--- config.mk ---
export PLATFORM = ihp-sg13g2
export DESIGN_NAME = generic_dpram_1clk
export DESIGN_NICKNAME = d
export VERILOG_FILES = /design/src/rtl/generic_dpram_pkg.sv /design/src/rtl/generic_dpram_1clk_array.sv /design/src/rtl/generic_dpram_1clk.sv
export SDC_FILE = /design/constraint.sdc
export NUM_CORES = 2
export LEC_CHECK = 0
export BUFFER_PORTS_ARGS = -buffer_cell sg13g2_buf_2
export CORE_ASPECT_RATIO = 0.8
export CORE_MARGIN = 20
export CORE_UTILIZATION = 26
export DETAILED_ROUTE_END_ITERATION = 16
export PLACE_DENSITY_LB_ADDON = 0.12
export SLEW_MARGIN = 20
export SYNTH_ARGS = -nofsm -noshare
export SYNTH_HDL_FRONTEND = slang
export SYNTH_SLANG_ARGS = --single-unit
export TNS_END_PERCENT = 5
--- constraint.sdc ---
create_clock -name clk -period 1.3 [get_ports clk]
set_input_delay 0.195 -clock clk [delete_from_list [all_inputs] [get_ports clk]]
set_output_delay 0.195 -clock clk [all_outputs]
set_load 0.05 [all_outputs]
--- src/rtl/generic_dpram_pkg.sv ---
// Shared constants for the single-clock dual-port RAM used by the VGA/LCD line FIFOs.
package generic_dpram_pkg;

  localparam int DPRAM_AWIDTH = 7;
  localparam int DPRAM_DWIDTH = 16;

endpackage : generic_dpram_pkg

--- src/rtl/generic_dpram_1clk_array.sv ---
// Raw storage array: synchronous write port and an asynchronous read tap,
// shaped so synthesis can map it onto block RAM.
module dpram_array
  import generic_dpram_pkg::*;
#(
  parameter int AWIDTH = DPRAM_AWIDTH,
  parameter int DWIDTH = DPRAM_DWIDTH
) (
  input  logic              clk,
  input  logic              aclr,
  input  logic              wce,
  input  logic              we,
  input  logic [AWIDTH-1:0] waddr,
  input  logic [DWIDTH-1:0] di,
  input  logic [AWIDTH-1:0] raddr,
  output logic [DWIDTH-1:0] rdata
);

  logic [DWIDTH-1:0] mem [0:(2**AWIDTH)-1];

  // Contents are never cleared; reset only blocks the write.
  always_ff @(posedge clk) begin
    if (aclr && wce && we) begin
      mem[waddr] <= di;
    end
  end

  assign rdata = mem[raddr];

endmodule : dpram_array

--- src/rtl/generic_dpram_1clk.sv ---
// Single-clock simple dual-port RAM with a registered read port and oe gating.
// Define GENERIC_DPRAM_BYPASS_EN for write-through on same-address read/write.
module generic_dpram_1clk
  import generic_dpram_pkg::*;
#(
  parameter int AWIDTH = DPRAM_AWIDTH,
  parameter int DWIDTH = DPRAM_DWIDTH
) (
  input  logic              clk,
  input  logic              aclr,
  input  logic              rce,
  input  logic              oe,
  input  logic [AWIDTH-1:0] raddr,
  output logic [DWIDTH-1:0] dout,
  input  logic              wce,
  input  logic              we,
  input  logic [AWIDTH-1:0] waddr,
  input  logic [DWIDTH-1:0] di
);

  logic [DWIDTH-1:0] array_rdata;
  logic [DWIDTH-1:0] read_next;
  logic [DWIDTH-1:0] rdata_q;

  dpram_array #(
    .AWIDTH(AWIDTH),
    .DWIDTH(DWIDTH)
  ) u_array (
    .clk  (clk),
    .aclr (aclr),
    .wce  (wce),
    .we   (we),
    .waddr(waddr),
    .di   (di),
    .raddr(raddr),
    .rdata(array_rdata)
  );

`ifdef GENERIC_DPRAM_BYPASS_EN
  // Forward the incoming word when it targets the location being read.
  assign read_next = (wce && we && (waddr == raddr)) ? di : array_rdata;
`else
  assign read_next = array_rdata;
`endif

  always_ff @(posedge clk) begin
    if (!aclr) begin
      rdata_q <= '0;
    end else if (rce) begin
      rdata_q <= read_next;
    end
  end

  assign dout = oe ? rdata_q : '0;

endmodule : generic_dpram_1clk

==> out/results.ini <==
[run_status]
status = finished, violations left
violations = setup timing

[drt]
finalWirelength_um = 484000
vias = 60100
drtIter0Drc = 2285
routedWlPerCell_um = 46.4
dr.pass1.iters = 4
drcViolationCount = 0
drtAntennaViolNets = 0
via_per_inst = 5.75

[sta]
rsz0062_at_grt = yes
timing.fmax_mhz = 541
setup_viol = 16
final_max_slew_viol_count = 0
hold_viol = 0
tightestPinTransition_ps = 557
skew_ps = 15.8
drv_fanout = 0
setup_ws_ps = -550
timing.final.crit_share = 1.42
tns_ps = -5680
slew_headroom = 0.778
finalCriticalPeriod_ps = 1850

[power_and_ir_drop]
p_clk_frac = 0.378
powerDensity_mw_per_mm2 = 683
power_switching_mw = 25.9
power_frac_comb = 0.058
power.leakage_nw = 30100
peakVddDrop_mv = 15.8
seqPwrFrac = 0.564
swShare = 0.164
intPower_mw = 132
total_power_mw = 158

[synth]
synth_compound_area_frac = 0.0124
netlist_area_mm2 = 0.179
synth_comb_area_leader = multiplexers
synthFlopType = dfrbpq_1
synth-simple-area-share = 0.0259
syn-instance-count = 6280
ys_seq_area_frac = 0.565
synth-seq-cells = 2064
synthMuxAreaShare = 0.331
synthTopCellsByArea = dfrbpq_1 (56%), mux2_1 (22%), mux4_1 (11%), buf_8 (2.8%), buf_4 (1.5%)
synth_cell_type_count = 33
yosysWarnings = 1
avgSynthCellArea_um2 = 28.5
synth_xor_area_frac = 0
synth_top_cell_by_area = dfrbpq_1
synth.top_cell.area_share = 0.565

[finish]
layout_commonest_cell = mux2_1
syn2layout_area_growth_pct = 28.9
multi_input_area_mm2 = 0.0662
final-seq-area_mm2 = 0.101
drive_gt1_frac = 0.154
fin_nets = 10500
layout_common_cells = mux2_1 (2157), tiehi (2064), dfrbpq_1 (2047), buf_1 (1297), mux4_1 (528)
nFillCells = 42100
fin_area_mm2 = 0.231

[clock_tree]
clk-insertion-delay-late_ps = 460
cts_tree = built
cts_setup_buffers = 0
cts_inserted_buffers = 331
h-tree-depth = 6
cts_root_buf = buf_16
clock_sink_count = 2064
clockBufferDepth = 4
clk_pin_slew_worst_paths_ps = 30

[worst_setup_path]
cp.required_ps = 1640
worstPathMaxFanout = 2
arrival_ps = 2190
critPathKind = reg2reg
cp-start-kind = flop
endpoint_kind = flop

[global_routing]
busiest_layer = Metal2
metal3_usage = 0.148
antenna_found_initial = 20
grtUsagemetal2 = 0.172
grt_pass1_wl_um = 657000
grt_max_degree = 9
grtUsageTotal = 0.0800
grt_pass1_vias = 67600
use_metal4 = 0.000646
grt_overflow = 0

[place]
gp_routability_congestion = 0.478
place_ws_ps = -1300
placed_area_mm2 = 0.214
io_buffer_count = 51
hpwl_um = 379000

[run]
cap_violations = 0

[floorplanning]
pin_count = 52
dieArea_mm2 = 0.757
core_mm2 = 0.684
die_h_um = 782
die_x_um = 968
rows = 195
start_util = 0.262
nWellTaps = 0

[worst_hold_path]
hp-class = in2reg

-- power groups by stage --
stage	Sequential [mW]	Combinational (mW)	Clock (mW)
floorplan	89.4	5.39	0
global placement	89.6	9.04	0
detailed placement	89.7	9.05	0
CTS	89.0	9.16	60.1
global route	89.1	9.84	62.6
finish	89.0	9.08	59.6
-- sequential cells by signal, summed over array words and instances, names as in the netlist --
name         cells
rdata_q         16
u_array.mem   2048
-- final timing paths --
check | end | from | slack [ps] | cells past startpoint
worst min-delay path | u_array.mem[15][11]$_DFFE_PP_ | di[11] | 140 | 3
worst min register to register | u_array.mem[6][0]$_DFFE_PP_ | u_array.mem[6][0]$_DFFE_PP_ | 310 | 1
worst max register to register | rdata_q[12]$_SDFFE_PN0P_ | u_array.mem[55][12]$_DFFE_PP_ | -550 | 10
worst max-delay path | rdata_q[12]$_SDFFE_PN0P_ | u_array.mem[55][12]$_DFFE_PP_ | -550 | 10
-- cell type report --
cell class	count	share of cell area
Multi-Input combinational cell	3451	0.287
Inverter	11	0.000259
Tie cell	2064	0.0649
Timing Repair Buffer	2505	0.142
Antenna cell	4	0.0000943
Sequential cell	2064	0.438
Clock buffer	345	0.0678
-- worst max-delay path, cell delays in order, from the launching register on --
cell and delay [ps]:
dfrbpq_1 180, mux4_1 340, mux2_2 230, buf_4 90
nand2b_1 40, nand4_1 100, buf_4 120, a221oi_1 300
buf_2 180, nor3_1 50, nand2b_1 100
-- synth_stat cells (all sizes together) (37+ instances only) --
library cell     n
a22oi           57
nand2          162
mux4           528
nand3           53
and2            37
nor2           150
a21oi           44
nand2b          59
buf            753
o21ai           70
dfrbpq        2064
mux2          2160
-- layer usage --
| layer | vias up | wire [um] |
|---|---|---|
| Metal2 | 28000 | 235000 |
| Metal5 | - | 1340 |
| Metal4 | 28 | 5080 |
| Metal3 | 518 | 243000 |
| Metal1 | 31500 | - |
-- logic make-up after synthesis --
| kind of cell | count (synthesis) |
|---|---|
| mux | 2688 |
| buf+inv | 764 |
| compound gates | 211 |
| flops | 2064 |
| other cells | 1 |
| simple gates | 552 |
-- through the flow --
stage               instances  hold WS, ps   util
global placement        10100          308  0.314
floorplan                8343          262      -
finish                  10400          144  0.338
global route            10400         59.8  0.338
CTS                     10400         5.83  0.337
detailed placement      10100          309  0.314
-- what timing repair did --
item | 4_1_cts | 5_1_grt
hold buffers | 13 | 0
hold endpoints to repair | 85 | 0
pin swaps | 15 | 5
setup endpoints to repair | 32 | 32
resized for setup | 63 | 18
(Power assumes the default switching activity.)
